**config.mk**
```make
export PLATFORM = asap7
export DESIGN_NAME = elastic_skp_buffer
export DESIGN_NICKNAME = d
export VERILOG_FILES = /design/src/rtl/elastic_skp_buffer.sv
export SDC_FILE = /design/constraint.sdc
export NUM_CORES = 1
export LEC_CHECK = 0
export ABC_CLOCK_PERIOD_IN_PS = 1300
export BUFFER_PORTS_ARGS = -buffer_cell BUFx2_ASAP7_75t_R
export CAP_MARGIN = 20
export CORE_MARGIN = 1
export CORE_UTILIZATION = 49
export CORNER = TC
export DETAILED_ROUTE_END_ITERATION = 7
export PLACE_DENSITY_LB_ADDON = 0.3
export SYNTH_ARGS = -nofsm -noshare
export SYNTH_HDL_FRONTEND = slang
export SYNTH_SLANG_ARGS = --single-unit
```
**constraint.sdc**
```tcl
# times in ps, capacitances in fF
create_clock -name CLK -period 1300 [get_ports CLK]
set_input_delay 260 -clock CLK [delete_from_list [all_inputs] [get_ports CLK]]
set_output_delay 260 -clock CLK [all_outputs]
set_load 5 [all_outputs]
```
**src/rtl/elastic_skp_buffer.sv**
```systemverilog
// Single-clock elastic buffer between symbol decoder and status encoder.
// Absorbs rate mismatch by dropping or duplicating SKPs inside SKP ordered sets.
module elastic_skp_buffer #(
    parameter int DEPTH     = 16,
    parameter int FILL      = 8,
    parameter int HI_THRESH = 12,
    parameter int LO_THRESH = 4
) (
    input  logic                   CLK,
    input  logic                   Rst,
    input  logic [7:0]             Data_In,
    input  logic                   DataK_In,
    input  logic                   Wr_Valid,
    output logic [7:0]             Data_Out,
    output logic                   DataK_Out,
    output logic                   Data_Valid_Out,
    output logic                   Overflow,
    output logic                   Underflow,
    output logic                   Skp_Added,
    output logic                   Skp_Removed,
    output logic [$clog2(DEPTH):0] Fill_Level
);
    localparam int AW = $clog2(DEPTH);
    localparam int CW = AW + 1;
    localparam logic [CW-1:0] FULL_C  = CW'(DEPTH);
    localparam logic [CW-1:0] FILL_C  = CW'(FILL);
    localparam logic [CW-1:0] HI_C    = CW'(HI_THRESH);
    localparam logic [CW-1:0] LO_C    = CW'(LO_THRESH);
    localparam logic [8:0]    SYM_COM = 9'h1BC;
    localparam logic [8:0]    SYM_SKP = 9'h11C;

    logic [8:0]    mem [DEPTH];
    logic [AW-1:0] wr_ptr_q, wr_ptr_d, rd_ptr_q, rd_ptr_d;
    logic [CW-1:0] count_q, count_d;
    logic          rd_active_q, rd_active_d;
    logic          in_os_q, in_os_d;
    logic [1:0]    skp_cnt_q, skp_cnt_d;
    logic          rm_done_q, rm_done_d;
    logic          add_done_q, add_done_d;
    logic [8:0]    dout_q, dout_d;
    logic          dvalid_q, dvalid_d;
    logic          ovf_q, ovf_d;
    logic          udf_q, udf_d;
    logic          added_q, added_d;
    logic          removed_q, removed_d;

    logic [8:0] wr_sym, rd_sym;
    logic       pop, insert, rd_eff, remove, wr_eff;

    assign wr_sym = {DataK_In, Data_In};
    assign rd_sym = mem[rd_ptr_q];

    // All decisions use the registered count of the current cycle.
    assign pop    = (rd_active_q || (count_q >= FILL_C)) && (count_q != '0);
    assign insert = pop && (rd_sym == SYM_SKP) && (count_q <= LO_C) && !add_done_q;
    assign rd_eff = pop && !insert;
    assign remove = Wr_Valid && (wr_sym == SYM_SKP) && in_os_q && (skp_cnt_q != 2'd0)
                    && !rm_done_q && (count_q >= HI_C);
    assign ovf_d  = Wr_Valid && !remove && (count_q == FULL_C) && !rd_eff;
    assign wr_eff = Wr_Valid && !remove && !ovf_d;

    always_comb begin
        wr_ptr_d    = wr_ptr_q + AW'(wr_eff);
        rd_ptr_d    = rd_ptr_q + AW'(rd_eff);
        count_d     = count_q + CW'(wr_eff) - CW'(rd_eff);
        rd_active_d = rd_active_q;
        in_os_d     = in_os_q;
        skp_cnt_d   = skp_cnt_q;
        rm_done_d   = rm_done_q || remove;
        add_done_d  = add_done_q;
        dout_d      = dout_q;
        dvalid_d    = pop;
        udf_d       = rd_active_q && (count_q == '0);
        added_d     = insert;
        removed_d   = remove;

        if (udf_d) begin
            rd_active_d = 1'b0;
        end else if (count_q >= FILL_C) begin
            rd_active_d = 1'b1;
        end

        if (pop) begin
            dout_d = rd_sym;
        end
        // A duplicated SKP is re-popped normally; the next COM re-arms insertion.
        if (insert) begin
            add_done_d = 1'b1;
        end else if (rd_eff && (rd_sym == SYM_COM)) begin
            add_done_d = 1'b0;
        end

        if (Wr_Valid) begin
            if (wr_sym == SYM_COM) begin
                in_os_d   = 1'b1;
                skp_cnt_d = 2'd0;
                rm_done_d = 1'b0;
            end else if (wr_sym == SYM_SKP) begin
                if (skp_cnt_q != 2'd3) begin
                    skp_cnt_d = skp_cnt_q + 2'd1;
                end
            end else begin
                in_os_d = 1'b0;
            end
        end
    end

    always_ff @(posedge CLK) begin
        if (wr_eff) begin
            mem[wr_ptr_q] <= wr_sym;
        end
    end

    always_ff @(posedge CLK) begin
        if (Rst) begin
            wr_ptr_q    <= '0;
            rd_ptr_q    <= '0;
            count_q     <= '0;
            rd_active_q <= 1'b0;
            in_os_q     <= 1'b0;
            skp_cnt_q   <= 2'd0;
            rm_done_q   <= 1'b0;
            add_done_q  <= 1'b0;
            dout_q      <= '0;
            dvalid_q    <= 1'b0;
            ovf_q       <= 1'b0;
            udf_q       <= 1'b0;
            added_q     <= 1'b0;
            removed_q   <= 1'b0;
        end else begin
            wr_ptr_q    <= wr_ptr_d;
            rd_ptr_q    <= rd_ptr_d;
            count_q     <= count_d;
            rd_active_q <= rd_active_d;
            in_os_q     <= in_os_d;
            skp_cnt_q   <= skp_cnt_d;
            rm_done_q   <= rm_done_d;
            add_done_q  <= add_done_d;
            dout_q      <= dout_d;
            dvalid_q    <= dvalid_d;
            ovf_q       <= ovf_d;
            udf_q       <= udf_d;
            added_q     <= added_d;
            removed_q   <= removed_d;
        end
    end

    assign Data_Out       = dout_q[7:0];
    assign DataK_Out      = dout_q[8];
    assign Data_Valid_Out = dvalid_q;
    assign Overflow       = ovf_q;
    assign Underflow      = udf_q;
    assign Skp_Added      = added_q;
    assign Skp_Removed    = removed_q;
    assign Fill_Level     = count_q;
endmodule

```
==> impl_metrics.prom, run 1 <==
# TYPE chip_impl_metric gauge
chip_impl_metric{name="design_area_final",unit="um2"} 125
chip_impl_metric{name="post_cts_hold_buffer_count",unit=""} 0
chip_impl_metric{name="worst_hold_path_cells",unit=""} 1
chip_impl_metric{name="clock-sinks",unit=""} 176
chip_impl_info{name="timing.critical_path.from_type",value="flop"} 1
chip_impl_metric{name="insertedDiodeCount",unit=""} 0
chip_impl_metric{name="mappedNetlistNets",unit=""} 930
chip_impl_metric{name="drt_first_pass_iters",unit=""} 4
chip_impl_info{name="path_class",value="reg -> reg"} 1
chip_impl_metric{name="critPathArrivalTime",unit="ps"} 837
chip_impl_metric{name="crit_required",unit="ps"} 1372
chip_impl_metric{name="netlist-cell-type-count",unit=""} 40
chip_impl_metric{name="globalRouteOverflowTotal",unit=""} 0
chip_impl_info{name="layout.cells.most_common",value="DFFHQNx1_ASAP7_75t_R"} 1
chip_impl_metric{name="detail_route.wl_per_cell",unit="um"} 2.16
chip_impl_metric{name="hold_fails_final_rpt",unit=""} 0
chip_impl_info{name="holdCritPathClass",value="reg -> reg"} 1
chip_impl_metric{name="wl_m2",unit="um"} 998
chip_impl_info{name="top_library_cells_by_usage_in_the_layout_fill_and_taps_aside",value="175 x DFFHQNx1_ASAP7_75t_R, 134 x AO21x1_ASAP7_75t_R, 113 x NAND2x1_ASAP7_75t_R, 85 x OA21x2_ASAP7_75t_R, 82 x NOR2x1_ASAP7_75t_R"} 1
chip_impl_metric{name="synthArstFlopShare",unit="%"} 0
chip_impl_metric{name="yosysWarnings",unit=""} 1
chip_impl_metric{name="io_buffer_count",unit=""} 29
chip_impl_metric{name="nets",unit=""} 903
chip_impl_metric{name="drt-initial-drc-count",unit=""} 130
chip_impl_metric{name="post-route-min-period",unit="ps"} 765
chip_impl_metric{name="crit_fanout",unit=""} 75
chip_impl_metric{name="setup_tns",unit="ps"} 0
chip_impl_metric{name="area_growth",unit="%"} 3.68
chip_impl_metric{name="post_synth_instance_area",unit="um2"} 120
chip_impl_metric{name="syn_inst",unit=""} 917
chip_impl_metric{name="final_layout_size_suffix_gt1_share",unit="%"} 28.6
chip_impl_metric{name="maximum_number_of_pins_on_one_net_before_global_route_repair",unit=""} 76
chip_impl_metric{name="detailed_place.area",unit="um2"} 119
chip_impl_metric{name="vdd_ir_drop_max",unit="mV"} 1.88
chip_impl_info{name="rsz0062_at_grt",value="false"} 1
chip_impl_metric{name="standard_cell_core_area",unit="um2"} 240
chip_impl_metric{name="max_slew.worst_pin.slew",unit="ps"} 240
chip_impl_metric{name="dieArea",unit="um2"} 312
chip_impl_metric{name="synth.ff_latch_count",unit=""} 176
chip_impl_metric{name="min_period_over_period",unit="%"} 58.9
chip_impl_metric{name="dr_total_vias",unit=""} 7568
chip_impl_metric{name="power_per_cell_area",unit="nW/um2"} 4260
chip_impl_info{name="run_status",value="completed"} 1
chip_impl_metric{name="io_pins",unit=""} 31
chip_impl_info{name="tritoncts",value="built"} 1
chip_impl_info{name="timing.rr.end",value="Fill_Level[2]"} 1
chip_impl_metric{name="synth.avg_cell_area",unit="um2"} 0.131
chip_impl_metric{name="cts_repair_resize_count",unit=""} 0
chip_impl_metric{name="clk_pin_slew_worst_paths",unit="ps"} 18
chip_impl_metric{name="routability_congestion",unit=""} 0.553
chip_impl_metric{name="antenna_violating_nets_post_route",unit=""} 0
chip_impl_metric{name="total_leakage_power",unit="nW"} 111
chip_impl_metric{name="routed_wirelength",unit="um"} 2190
chip_impl_metric{name="max-slew-margin-rel",unit="%"} 25.1
chip_impl_metric{name="placement_rows",unit=""} 57
chip_impl_info{name="hold_startpoint",value="dout_q[3]"} 1
chip_impl_metric{name="cts_htree_levels",unit=""} 4
chip_impl_metric{name="ctsLongestPathBuffers",unit=""} 2
chip_impl_metric{name="power.total",unit="W"} 0.000531
chip_impl_metric{name="timing.final.max_slew_violations",unit=""} 0
chip_impl_metric{name="r2r_cells",unit=""} 15
chip_impl_metric{name="synth_seq_area_share",unit="%"} 42.6
chip_impl_metric{name="max-cap-violations",unit=""} 0
chip_impl_metric{name="setup_viol_count_final",unit=""} 0
chip_impl_info{name="dominantRegCellSynth",value="DFFHQNx1_ASAP7_75t_R"} 1
chip_impl_metric{name="clk-insertion-delay-late",unit="ps"} 86
chip_impl_info{name="cp-end-kind",value="flop"} 1
chip_impl_metric{name="max_freq",unit="MHz"} 1310
chip_impl_metric{name="cts_made_buffers",unit=""} 17
chip_impl_metric{name="post_drt_via_cell_ratio",unit=""} 7.44
chip_impl_info{name="hold_path_end",value="dout_q[3]"} 1
chip_impl_metric{name="fillers",unit=""} 1220
chip_impl_info{name="worstReg2RegStart",value="rd_ptr_q[0]"} 1
chip_impl_metric{name="worst_clock_skew",unit="ps"} 6.58
chip_impl_metric{name="grt.total_usage",unit="%"} 8.56
chip_impl_metric{name="die_width",unit="um"} 17.7
chip_impl_metric{name="drc_errors",unit=""} 0
chip_impl_metric{name="grt_pass1_vias",unit=""} 6797
chip_impl_metric{name="setup_fix_buffers_added_after_clock_tree_synthesis",unit=""} 0
chip_impl_metric{name="dpl.hpwl",unit="um"} 1370
chip_impl_metric{name="detailroute.wirelength.m3",unit="um"} 1010
chip_impl_metric{name="regToRegSetupSlack",unit="ps"} 535
chip_impl_info{name="clock_tree_root_buffer_cell",value="BUFx4_ASAP7_75t_R"} 1
chip_impl_metric{name="wire_length_of_the_first_global_routing_pass",unit="um"} 3490
chip_impl_metric{name="m4_length",unit="um"} 162
chip_impl_metric{name="die_height",unit="um"} 17.7
chip_impl_metric{name="initial_utilization",unit="%"} 50.1
-- worst max-delay path: stages, from the launching register on --
cell                  delay (ps)
DFFHQNx2_ASAP7_75t_R          55
BUFx3_ASAP7_75t_R             77
INVx2_ASAP7_75t_R             91
BUFx3_ASAP7_75t_R             82
OA211x2_ASAP7_75t_R           59
AO21x1_ASAP7_75t_R            23
AO221x1_ASAP7_75t_R           30
AO21x1_ASAP7_75t_R            27
OR4x1_ASAP7_75t_R             50
OA21x2_ASAP7_75t_R            52
NAND2x2_ASAP7_75t_R           29
AOI21x1_ASAP7_75t_R           18
FAx1_ASAP7_75t_R              37
XNOR2x2_ASAP7_75t_R           44
XNOR2x2_ASAP7_75t_R           28
AND2x2_ASAP7_75t_R            19
-- synthesized netlist by cell type (all sizes together), types with 2 or more instances --
cell type,n,area share (%)
OR4,9,0.76
AOI211,2,0.29
AO21,134,9.7
AO221,4,0.48
OR5,2,0.19
NAND2,115,8.5
OA211,10,0.97
AOI21,7,0.68
AOI22,8,0.97
AND2,69,5.1
AND3,21,1.5
NOR2,82,6.0
INV,36,1.3
OR3,22,1.6
OA21,85,7.2
DFFHQN,176,43
XNOR2,7,0.94
OAI21,8,0.78
BUF,77,5.7
AND4,4,0.34
AO22,16,1.7
OR2,8,0.58
AO33,8,0.97
-- report_power, final --
group,internal (W),total (W),switching [W]
Combinational,0.0000829,0.000170,0.0000867
Sequential,0.000202,0.000222,0.0000192
Clock,0.0000750,0.000140,0.0000652
Total,0.000360,0.000531,0.000171
-- worst max-delay path by stage --
stage                     cells after the start   startpoint       endpoint  slack (ps)
after floorplan                              11   Data_In[4]  Fill_Level[2]         699
after global placement                       15  rd_ptr_q[0]  Fill_Level[2]         534
after detailed placement                     15  rd_ptr_q[0]  Fill_Level[2]         528
after CTS                                    15  rd_ptr_q[0]  Fill_Level[2]         530
after global routing                         15  rd_ptr_q[0]  Fill_Level[2]         508
final                                        15  rd_ptr_q[0]  Fill_Level[2]         535
-- through the flow --
| step | util [%] | setup slack [ps] | instances | hold WS (ps) |
|---|---|---|---|---|
| after floorplan | - | 699 | 917 | 56.5 |
| after global placement | 49.6 | 534 | 985 | 58.6 |
| after detailed placement | 49.6 | 528 | 985 | 59.0 |
| after CTS | 52.0 | 530 | 1017 | 58.9 |
| after global routing | 52.0 | 508 | 1017 | 60.8 |
| final | 52.0 | 535 | 1017 | 58.8 |
-- flip-flops by register name (all words and copies together), names as in the netlist --
name / count
in_os_q: 1
dout_q: 9
Skp_Removed: 1
Data_Valid_Out: 1
rd_ptr_q: 4
wr_ptr_q: 4
Underflow: 1
rd_active_q: 1
Fill_Level: 5
Skp_Added: 1
rm_done_q: 1
skp_cnt_q: 2
mem: 144
add_done_q: 1
-- per-layer routing --
layer	vias up	track usage, %	part of all wire (%)
M7	-	0	0
M1	3022	-	-
M5	0	1.58	1.1
M6	0	0	0
M4	27	2.07	7.4
M2	4164	22.3	46
M3	355	15.9	46
-- final cells by class --
cell class / count / area [um2] / area share, %
tie: 1 / 0.0437 / 0.0351
sequential: 176 / 51.3 / 41.1
tap: 114 / 3.32 / 2.66
timing repair buffer: 31 / 2.29 / 1.83
inverter: 36 / 1.62 / 1.30
multi-input combinational: 627 / 60.5 / 48.5
clock inverter: 10 / 1.30 / 1.04
clock buffer: 22 / 4.40 / 3.53
-- kinds of logic after synthesis --
kind of cell	after synthesis	synth area share [%]
simple gates	335	25.0
fa+ha+maj	1	0.170
compound gates	284	24.1
flops	176	42.6
buf+inv	113	7.08
xor+xnor	7	0.945
other cells	1	0.0363
Note: power is estimated with default switching activity, not from simulation.
==> run 2: changes to the inputs <==
ABC_AREA = 1   (was not set)
ABC_CLOCK_PERIOD_IN_PS = 740   (was 1300)
clock period = 740 ps   (was 1300 ps; I/O delays follow)
==> impl_metrics.prom, run 2 <==
# TYPE chip_impl_metric gauge
chip_impl_metric{name="routability_congestion",unit=""} 0.576
chip_impl_metric{name="pre_cts_slack",unit="ps"} 182
chip_impl_metric{name="critPathArrivalTime",unit="ps"} 667
chip_impl_info{name="regMostFlops",value="mem"} 1
chip_impl_info{name="crit_path_frequent_cell",value="NAND2x1_ASAP7_75t_R"} 1
chip_impl_info{name="timing.critical_path.from_type",value="flop"} 1
chip_impl_info{name="crit_slowest_cell",value="DFFHQNx3_ASAP7_75t_R"} 1
chip_impl_metric{name="netlist-cell-type-count",unit=""} 39
chip_impl_info{name="synthMostInstantiatedCell",value="DFFHQNx1_ASAP7_75t_R"} 1
chip_impl_info{name="top_library_cells_by_usage_in_the_layout_fill_and_taps_aside",value="174 x DFFHQNx1_ASAP7_75t_R, 135 x NAND2x1_ASAP7_75t_R, 127 x NOR2x1_ASAP7_75t_R, 115 x AO21x1_ASAP7_75t_R, 90 x AOI21x1_ASAP7_75t_R"} 1
chip_impl_metric{name="placedCellCount",unit=""} 1088
chip_impl_info{name="holdCritPathClass",value="reg -> reg"} 1
chip_impl_info{name="layout.cells.most_common",value="DFFHQNx1_ASAP7_75t_R"} 1
chip_impl_metric{name="vdd_ir_drop_max",unit="mV"} 5.13
chip_impl_metric{name="area_growth",unit="%"} 3.75
chip_impl_metric{name="synth.avg_cell_area",unit="um2"} 0.130
chip_impl_metric{name="min_period_over_period",unit="%"} 80.3
chip_impl_metric{name="post-route-min-period",unit="ps"} 594
chip_impl_metric{name="die_height",unit="um"} 18.3
chip_impl_metric{name="placement_rows",unit=""} 60
chip_impl_metric{name="slowest_delay",unit="ps"} 77
chip_impl_metric{name="yosysWarnings",unit=""} 1
chip_impl_metric{name="drt-initial-drc-count",unit=""} 148
chip_impl_info{name="netlist_top_cells_area",value="DFFHQNx1_ASAP7_75t_R 39%, NAND2x1_ASAP7_75t_R 9.1%, NOR2x1_ASAP7_75t_R 8.5%"} 1
chip_impl_info{name="rsz0062_at_grt",value="false"} 1
chip_impl_info{name="synth_area_leader_cell",value="DFFHQNx1_ASAP7_75t_R"} 1
chip_impl_info{name="tritoncts",value="built"} 1
chip_impl_metric{name="cts_made_buffers",unit=""} 17
chip_impl_info{name="yosys-top-cells-count",value="176 x DFFHQNx1_ASAP7_75t_R, 135 x NAND2x1_ASAP7_75t_R, 127 x NOR2x1_ASAP7_75t_R, 115 x AO21x1_ASAP7_75t_R, 90 x AOI21x1_ASAP7_75t_R"} 1
chip_impl_metric{name="post_synth_instance_area",unit="um2"} 130
chip_impl_metric{name="setup_viol_count_final",unit=""} 0
chip_impl_metric{name="synth.ff_latch_count",unit=""} 176
chip_impl_metric{name="power.total",unit="W"} 0.00105
chip_impl_metric{name="synthArstFlopShare",unit="%"} 0
chip_impl_metric{name="largest_register_ffs",unit=""} 144
chip_impl_metric{name="total_leakage_power",unit="nW"} 121
chip_impl_metric{name="max-cap-violations",unit=""} 0
chip_impl_metric{name="detailed_place.area",unit="um2"} 129
chip_impl_metric{name="crit_fanout",unit=""} 83
chip_impl_metric{name="cts_htree_levels",unit=""} 4
chip_impl_metric{name="count_of_buffer_and_inverter_cells_on_the_critical_path",unit=""} 3
chip_impl_metric{name="p_int",unit="W"} 0.000647
chip_impl_metric{name="portion_of_synthesized_cell_area_occupied_by_the_leading_cell_type",unit="%"} 39.4
chip_impl_info{name="worst_path_top_cell_family_by_delay",value="simple AND/OR/NAND/NOR gates"} 1
chip_impl_metric{name="final-instance-count-excl-fill",unit=""} 1120
chip_impl_metric{name="detail_route.wl_per_cell",unit="um"} 2.27
chip_impl_metric{name="drc_errors",unit=""} 0
chip_impl_metric{name="post_drt_via_cell_ratio",unit=""} 7.44
chip_impl_metric{name="max-slew-margin-rel",unit="%"} 35.1
chip_impl_metric{name="final_layout_size_suffix_gt1_share",unit="%"} 21.3
chip_impl_info{name="timing.critical_path.cells",value="BUFx6f -> NAND2x1 -> INVx1 -> OAI21x1 -> AOI21x1 -> NAND2x1 -> NAND2x1 -> NAND2x1 -> NOR3x1 -> AOI21x1 -> NAND2x2 -> NAND2x2 -> NAND2x1 -> INVx1 -> FAx1 -> OR2x2 -> OA21x2 -> AOI21x1 -> OA21x2"} 1
chip_impl_metric{name="hold_fails_final_rpt",unit=""} 0
chip_impl_metric{name="io_pins",unit=""} 31
chip_impl_metric{name="synth_seq_area_share",unit="%"} 39.4
chip_impl_metric{name="die_width",unit="um"} 18.3
chip_impl_metric{name="post_cts_hold_buffer_count",unit=""} 0
chip_impl_metric{name="r2r_cells",unit=""} 19
chip_impl_metric{name="grt_pass1_vias",unit=""} 7326
chip_impl_metric{name="critical_path_depth",unit=""} 19
chip_impl_metric{name="clk-insertion-delay-late",unit="ps"} 87
chip_impl_metric{name="design_area_final",unit="um2"} 135
chip_impl_metric{name="wire_length_of_the_first_global_routing_pass",unit="um"} 3970
chip_impl_metric{name="nets",unit=""} 1000
chip_impl_metric{name="power.sequential.fraction",unit="%"} 35.3
chip_impl_metric{name="power.share.clock",unit="%"} 25.0
chip_impl_metric{name="mappedNetlistNets",unit=""} 1017
chip_impl_metric{name="standard_cell_core_area",unit="um2"} 263
chip_impl_metric{name="max_freq",unit="MHz"} 1680
chip_impl_info{name="path_class",value="reg -> reg"} 1
chip_impl_metric{name="ctsLongestPathBuffers",unit=""} 2
chip_impl_metric{name="globalRouteOverflowTotal",unit=""} 0
chip_impl_metric{name="antenna_violating_nets_post_route",unit=""} 0
chip_impl_metric{name="timing.final.max_slew_violations",unit=""} 0
chip_impl_metric{name="dr_total_vias",unit=""} 8338
chip_impl_metric{name="insertedDiodeCount",unit=""} 0
chip_impl_metric{name="dpl.hpwl",unit="um"} 1610
chip_impl_info{name="run_status",value="completed"} 1
chip_impl_metric{name="io_buffer_count",unit=""} 29
chip_impl_metric{name="setup_tns",unit="ps"} 0
chip_impl_metric{name="worst_clock_skew",unit="ps"} 6.21
chip_impl_metric{name="clk_pin_slew_worst_paths",unit="ps"} 19
chip_impl_metric{name="clock-sinks",unit=""} 176
chip_impl_metric{name="grt.total_usage",unit="%"} 9.23
chip_impl_metric{name="routed_wirelength",unit="um"} 2540
chip_impl_metric{name="power.share.switching",unit="%"} 38.6
chip_impl_metric{name="initial_utilization",unit="%"} 49.5
chip_impl_metric{name="maximum_number_of_pins_on_one_net_before_global_route_repair",unit=""} 84
chip_impl_info{name="cp-end-kind",value="flop"} 1
chip_impl_metric{name="setup_fix_buffers_added_after_clock_tree_synthesis",unit=""} 0
chip_impl_metric{name="worst_hold_path_cells",unit=""} 1
chip_impl_metric{name="power_per_cell_area",unit="nW/um2"} 7800
chip_impl_metric{name="cts_repair_resize_count",unit=""} 0
chip_impl_metric{name="final_critical_path_setup_slack",unit="ps"} 146
chip_impl_metric{name="drt_first_pass_iters",unit=""} 3
chip_impl_metric{name="total_switching_power",unit="W"} 0.000407
chip_impl_metric{name="crit_required",unit="ps"} 813
chip_impl_metric{name="syn_inst",unit=""} 1004
chip_impl_metric{name="power_frac_comb",unit="%"} 39.6
chip_impl_info{name="clock_tree_root_buffer_cell",value="BUFx4_ASAP7_75t_R"} 1
chip_impl_info{name="dominantRegCellSynth",value="DFFHQNx1_ASAP7_75t_R"} 1
chip_impl_metric{name="max_slew.worst_pin.slew",unit="ps"} 208
chip_impl_metric{name="dieArea",unit="um2"} 335
## run 2: cell count changes in the layout (fill, tap and decap cells not counted), sizes merged, moves of 5 or more
cell	before	now
XOR2	0	5
AO22	16	0
OR4	9	0
AOI21	7	90
AND2	69	23
OAI21	8	40
NAND2	115	147
AO33	8	0
OR3	22	2
XNOR2	7	0
AO21	134	115
NOR2	82	129
OA211	10	2
INV	45	74
## run 2: power by group through the flow
stage,registers [W],clock network [W],logic (W)
after global placement,0.000383,0,0.000415
after global routing,0.000374,0.000273,0.000438
after floorplan,0.000378,0,0.000405
after CTS,0.000373,0.000265,0.000418
final,0.000372,0.000264,0.000418
after detailed placement,0.000383,0,0.000417
## run 2: area by class of cell
| class | instances | area, um2 |
|---|---|---|
| Tie cell | 1 | 0.0437 |
| Clock buffer | 23 | 4.93 |
| Timing Repair Buffer | 33 | 2.52 |
| Clock inverter | 9 | 1.18 |
| Sequential cell | 176 | 51.4 |
| Inverter | 66 | 3.13 |
| Tap cell | 120 | 3.50 |
| Multi-Input combinational cell | 692 | 68.5 |
| Fill cell | 1362 | 128 |
## run 2: kinds of logic (layout without fill, tap and decap cells)
kind of cell	after synthesis	after routing	share of synthesized area, %
fa+ha+maj	1	1	0.157
compound gates	345	345	27.6
simple gates	341	341	24.3
xor+xnor	5	5	0.626
other cells	1	1	0.0336
flops	176	176	39.4
buf+inv	135	131	8.00
## run 2: per-stage QoR
| step | util, % | hold WS (ps) |
|---|---|---|
| 3_3_place_gp | 49.0 | 58.7 |
| 6_report | 51.4 | 59.6 |
| 4_1_cts | 51.4 | 59.4 |
| 2_1_floorplan | - | 56.5 |
| 5_1_grt | 51.4 | 62.4 |
| 3_5_place_dp | 49.0 | 59.5 |
## run 2: per-layer routing
layer	vias to the layer above	routed length, um	GRT usage (%)
M1	3257	-	-
M2	4684	1090	23.2
M3	367	1230	18.1
M4	30	188	2.06
M5	0	29	1.55
M6	0	0	0
M7	-	0	0
## run 2: path summary, 6_finish.rpt
path,start,end,slack [ps]
setup / recovery,rd_ptr_q[0],Fill_Level[4],146
hold / removal,rm_done_q,rm_done_q,60
setup reg to reg,rd_ptr_q[0],Fill_Level[4],146
hold reg to reg,rm_done_q,rm_done_q,60
==> run 3: changes to the inputs <==
ABC_AREA = 0   (was 1)
ABC_CLOCK_PERIOD_IN_PS = 590   (was 740)
clock period = 590 ps   (was 740 ps; I/O delays follow)
==> impl_metrics.prom, run 3 (synthesized netlist as in run 1, its figures left out) <==
# TYPE chip_impl_metric gauge
chip_impl_info{name="run_status",value="completed"} 1
chip_impl_metric{name="routability_congestion",unit=""} 0.567
chip_impl_metric{name="pre_cts_slack",unit="ps"} 52.6
chip_impl_metric{name="cts_htree_levels",unit=""} 4
chip_impl_metric{name="post_cts_hold_buffer_count",unit=""} 0
chip_impl_metric{name="area_growth",unit="%"} 5.39
chip_impl_metric{name="die_width",unit="um"} 17.7
chip_impl_info{name="crit_slowest_cell",value="DFFHQNx2_ASAP7_75t_R"} 1
chip_impl_metric{name="placement_rows",unit=""} 57
chip_impl_info{name="regMostFlops",value="mem"} 1
chip_impl_metric{name="hold_fails_final_rpt",unit=""} 0
chip_impl_metric{name="drt-initial-drc-count",unit=""} 148
chip_impl_metric{name="count_of_buffer_and_inverter_cells_on_the_critical_path",unit=""} 1
chip_impl_metric{name="die_height",unit="um"} 17.7
chip_impl_info{name="holdCritPathClass",value="reg -> reg"} 1
chip_impl_metric{name="slowest_delay",unit="ps"} 65
chip_impl_metric{name="io_buffer_count",unit=""} 29
chip_impl_metric{name="ctsLongestPathBuffers",unit=""} 2
chip_impl_metric{name="power_per_cell_area",unit="nW/um2"} 9520
chip_impl_metric{name="grt_pass1_vias",unit=""} 6848
chip_impl_metric{name="worst_clock_skew",unit="ps"} 7.63
chip_impl_info{name="layout.cells.most_common",value="DFFHQNx1_ASAP7_75t_R"} 1
chip_impl_metric{name="crit_fanout",unit=""} 74
chip_impl_info{name="clock_tree_root_buffer_cell",value="BUFx4_ASAP7_75t_R"} 1
chip_impl_metric{name="vdd_ir_drop_max",unit="mV"} 4.71
chip_impl_metric{name="standard_cell_core_area",unit="um2"} 240
chip_impl_info{name="timing.critical_path.cells",value="BUFx10 -> OR2x2 -> OA211x2 -> AO21x1 -> AO221x1 -> AO21x1 -> OR4x1 -> OA21x2 -> NAND2x2 -> AOI21x1 -> FAx1 -> XNOR2x2 -> XNOR2x2 -> AND2x2"} 1
chip_impl_metric{name="setup_tns",unit="ps"} 0
chip_impl_metric{name="antenna_violating_nets_post_route",unit=""} 0
chip_impl_metric{name="max_freq",unit="MHz"} 1840
chip_impl_metric{name="max-cap-violations",unit=""} 0
chip_impl_metric{name="routed_wirelength",unit="um"} 2300
chip_impl_info{name="cp-end-kind",value="flop"} 1
chip_impl_metric{name="dpl.hpwl",unit="um"} 1480
chip_impl_metric{name="critPathArrivalTime",unit="ps"} 617
chip_impl_metric{name="dieArea",unit="um2"} 312
chip_impl_metric{name="power.share.switching",unit="%"} 31.3
chip_impl_metric{name="final_critical_path_setup_slack",unit="ps"} 45.5
chip_impl_metric{name="clock-sinks",unit=""} 176
chip_impl_metric{name="largest_register_ffs",unit=""} 144
chip_impl_metric{name="initial_utilization",unit="%"} 50.1
chip_impl_metric{name="cts_repair_resize_count",unit=""} 0
chip_impl_metric{name="detail_route.wl_per_cell",unit="um"} 2.22
chip_impl_metric{name="total_switching_power",unit="W"} 0.000378
chip_impl_metric{name="post_drt_via_cell_ratio",unit=""} 7.44
chip_impl_info{name="path_class",value="reg -> reg"} 1
chip_impl_metric{name="power.sequential.fraction",unit="%"} 40.5
chip_impl_metric{name="clk_pin_slew_worst_paths",unit="ps"} 18
chip_impl_metric{name="power_frac_comb",unit="%"} 31.9
chip_impl_metric{name="nets",unit=""} 920
chip_impl_info{name="worst_path_top_cell_family_by_delay",value="compound AO/OA/AOI/OAI gates"} 1
chip_impl_metric{name="setup_fix_buffers_added_after_clock_tree_synthesis",unit=""} 0
chip_impl_metric{name="clk-insertion-delay-late",unit="ps"} 88
chip_impl_metric{name="setup_viol_count_final",unit=""} 0
chip_impl_metric{name="timing.final.max_slew_violations",unit=""} 0
chip_impl_metric{name="p_int",unit="W"} 0.000830
chip_impl_metric{name="max_slew.worst_pin.slew",unit="ps"} 184
chip_impl_metric{name="wire_length_of_the_first_global_routing_pass",unit="um"} 3580
chip_impl_metric{name="final_layout_size_suffix_gt1_share",unit="%"} 29.9
chip_impl_metric{name="power.total",unit="W"} 0.00121
chip_impl_metric{name="drt_first_pass_iters",unit=""} 2
chip_impl_metric{name="cts_made_buffers",unit=""} 17
chip_impl_info{name="tritoncts",value="built"} 1
chip_impl_metric{name="post-route-min-period",unit="ps"} 544
chip_impl_metric{name="globalRouteOverflowTotal",unit=""} 0
chip_impl_metric{name="drc_errors",unit=""} 0
chip_impl_metric{name="min_period_over_period",unit="%"} 92.3
chip_impl_metric{name="total_leakage_power",unit="nW"} 116
chip_impl_metric{name="io_pins",unit=""} 31
chip_impl_metric{name="maximum_number_of_pins_on_one_net_before_global_route_repair",unit=""} 75
chip_impl_info{name="timing.critical_path.from_type",value="flop"} 1
chip_impl_metric{name="crit_required",unit="ps"} 662
chip_impl_metric{name="insertedDiodeCount",unit=""} 0
chip_impl_metric{name="power.share.clock",unit="%"} 27.6
chip_impl_metric{name="grt.total_usage",unit="%"} 8.91
chip_impl_metric{name="dr_total_vias",unit=""} 7688
chip_impl_info{name="rsz0062_at_grt",value="false"} 1
chip_impl_metric{name="max-slew-margin-rel",unit="%"} 42.5
chip_impl_info{name="top_library_cells_by_usage_in_the_layout_fill_and_taps_aside",value="175 x DFFHQNx1_ASAP7_75t_R, 134 x AO21x1_ASAP7_75t_R, 113 x NAND2x1_ASAP7_75t_R, 85 x OA21x2_ASAP7_75t_R, 82 x NOR2x1_ASAP7_75t_R"} 1
==> run 3: cell types whose count changed in the layout (fill, tap and decap cells not counted), moves of 22 or more <==
cell,change
INVx1_ASAP7_75t_R,-25
NOR2x1_ASAP7_75t_R,-45
OAI21x1_ASAP7_75t_R,-32
NAND2x1_ASAP7_75t_R,-22
AOI21x1_ASAP7_75t_R,-83
AND2x2_ASAP7_75t_R,+47
==> run 3: metrics by stage <==
stage | utilization [%] | instance area [um2] | cells | hold slack (ps)
2_1_floorplan | - | 120 | 917 | 56.5
3_3_place_gp | 50.3 | 121 | 1002 | 58.7
3_5_place_dp | 50.3 | 121 | 1002 | 59.1
4_1_cts | 52.8 | 127 | 1034 | 59.2
5_1_grt | 52.8 | 127 | 1034 | 60.9
6_report | 52.8 | 127 | 1034 | 58.7
==> run 3: worst register-to-register path: cells and delay by family (launching register included) <==
kind / cells / stage delay (ps)
adders and majority gates: 1 / 37
and+or+nand+nor: 4 / 136
buffers and inverters: 1 / 46
DFF: 1 / 65
AOI/OAI and AO/OA: 6 / 172
xor gates and xnor gates: 2 / 73
==> run 3: cell type report <==
class | count | area, um2
Clock inverter | 8 | 0.700
Tie cell | 1 | 0.0437
Clock buffer | 24 | 5.28
Inverter | 36 | 1.62
Tap cell | 114 | 3.32
Sequential cell | 176 | 51.3
Fill cell | 1207 | 113
Timing Repair Buffer | 48 | 4.07
Multi-Input combinational cell | 627 | 60.5
==> run 3: power groups by stage <==
stage / clock, W / combinational, W / sequential [W]
floorplan: 0 / 0.000357 / 0.000494
global placement: 0 / 0.000383 / 0.000502
detailed placement: 0 / 0.000385 / 0.000502
CTS: 0.000335 / 0.000386 / 0.000490
global route: 0.000344 / 0.000403 / 0.000492
finish: 0.000334 / 0.000385 / 0.000489
==> run 3: final timing paths <==
check | from | to | slack [ps] | cells after the start
hold / removal | dout_q[3] | dout_q[3] | 59 | 1
setup / recovery | rd_ptr_q[0] | Fill_Level[2] | 46 | 14
setup reg to reg | rd_ptr_q[0] | Fill_Level[2] | 46 | 14
hold reg to reg | dout_q[3] | dout_q[3] | 59 | 1
==> run 3: per-layer routing <==
layer | up-vias | routed length (um) | track usage, % | share of wire, %
M5 | 0 | 29 | 1.69 | 1.3
M4 | 30 | 155 | 1.83 | 6.7
M1 | 3057 | - | - | -
M3 | 336 | 1070 | 17.1 | 46
M7 | - | 0 | 0 | 0
M2 | 4265 | 1050 | 22.9 | 46
M6 | 0 | 0 | 0 | 0
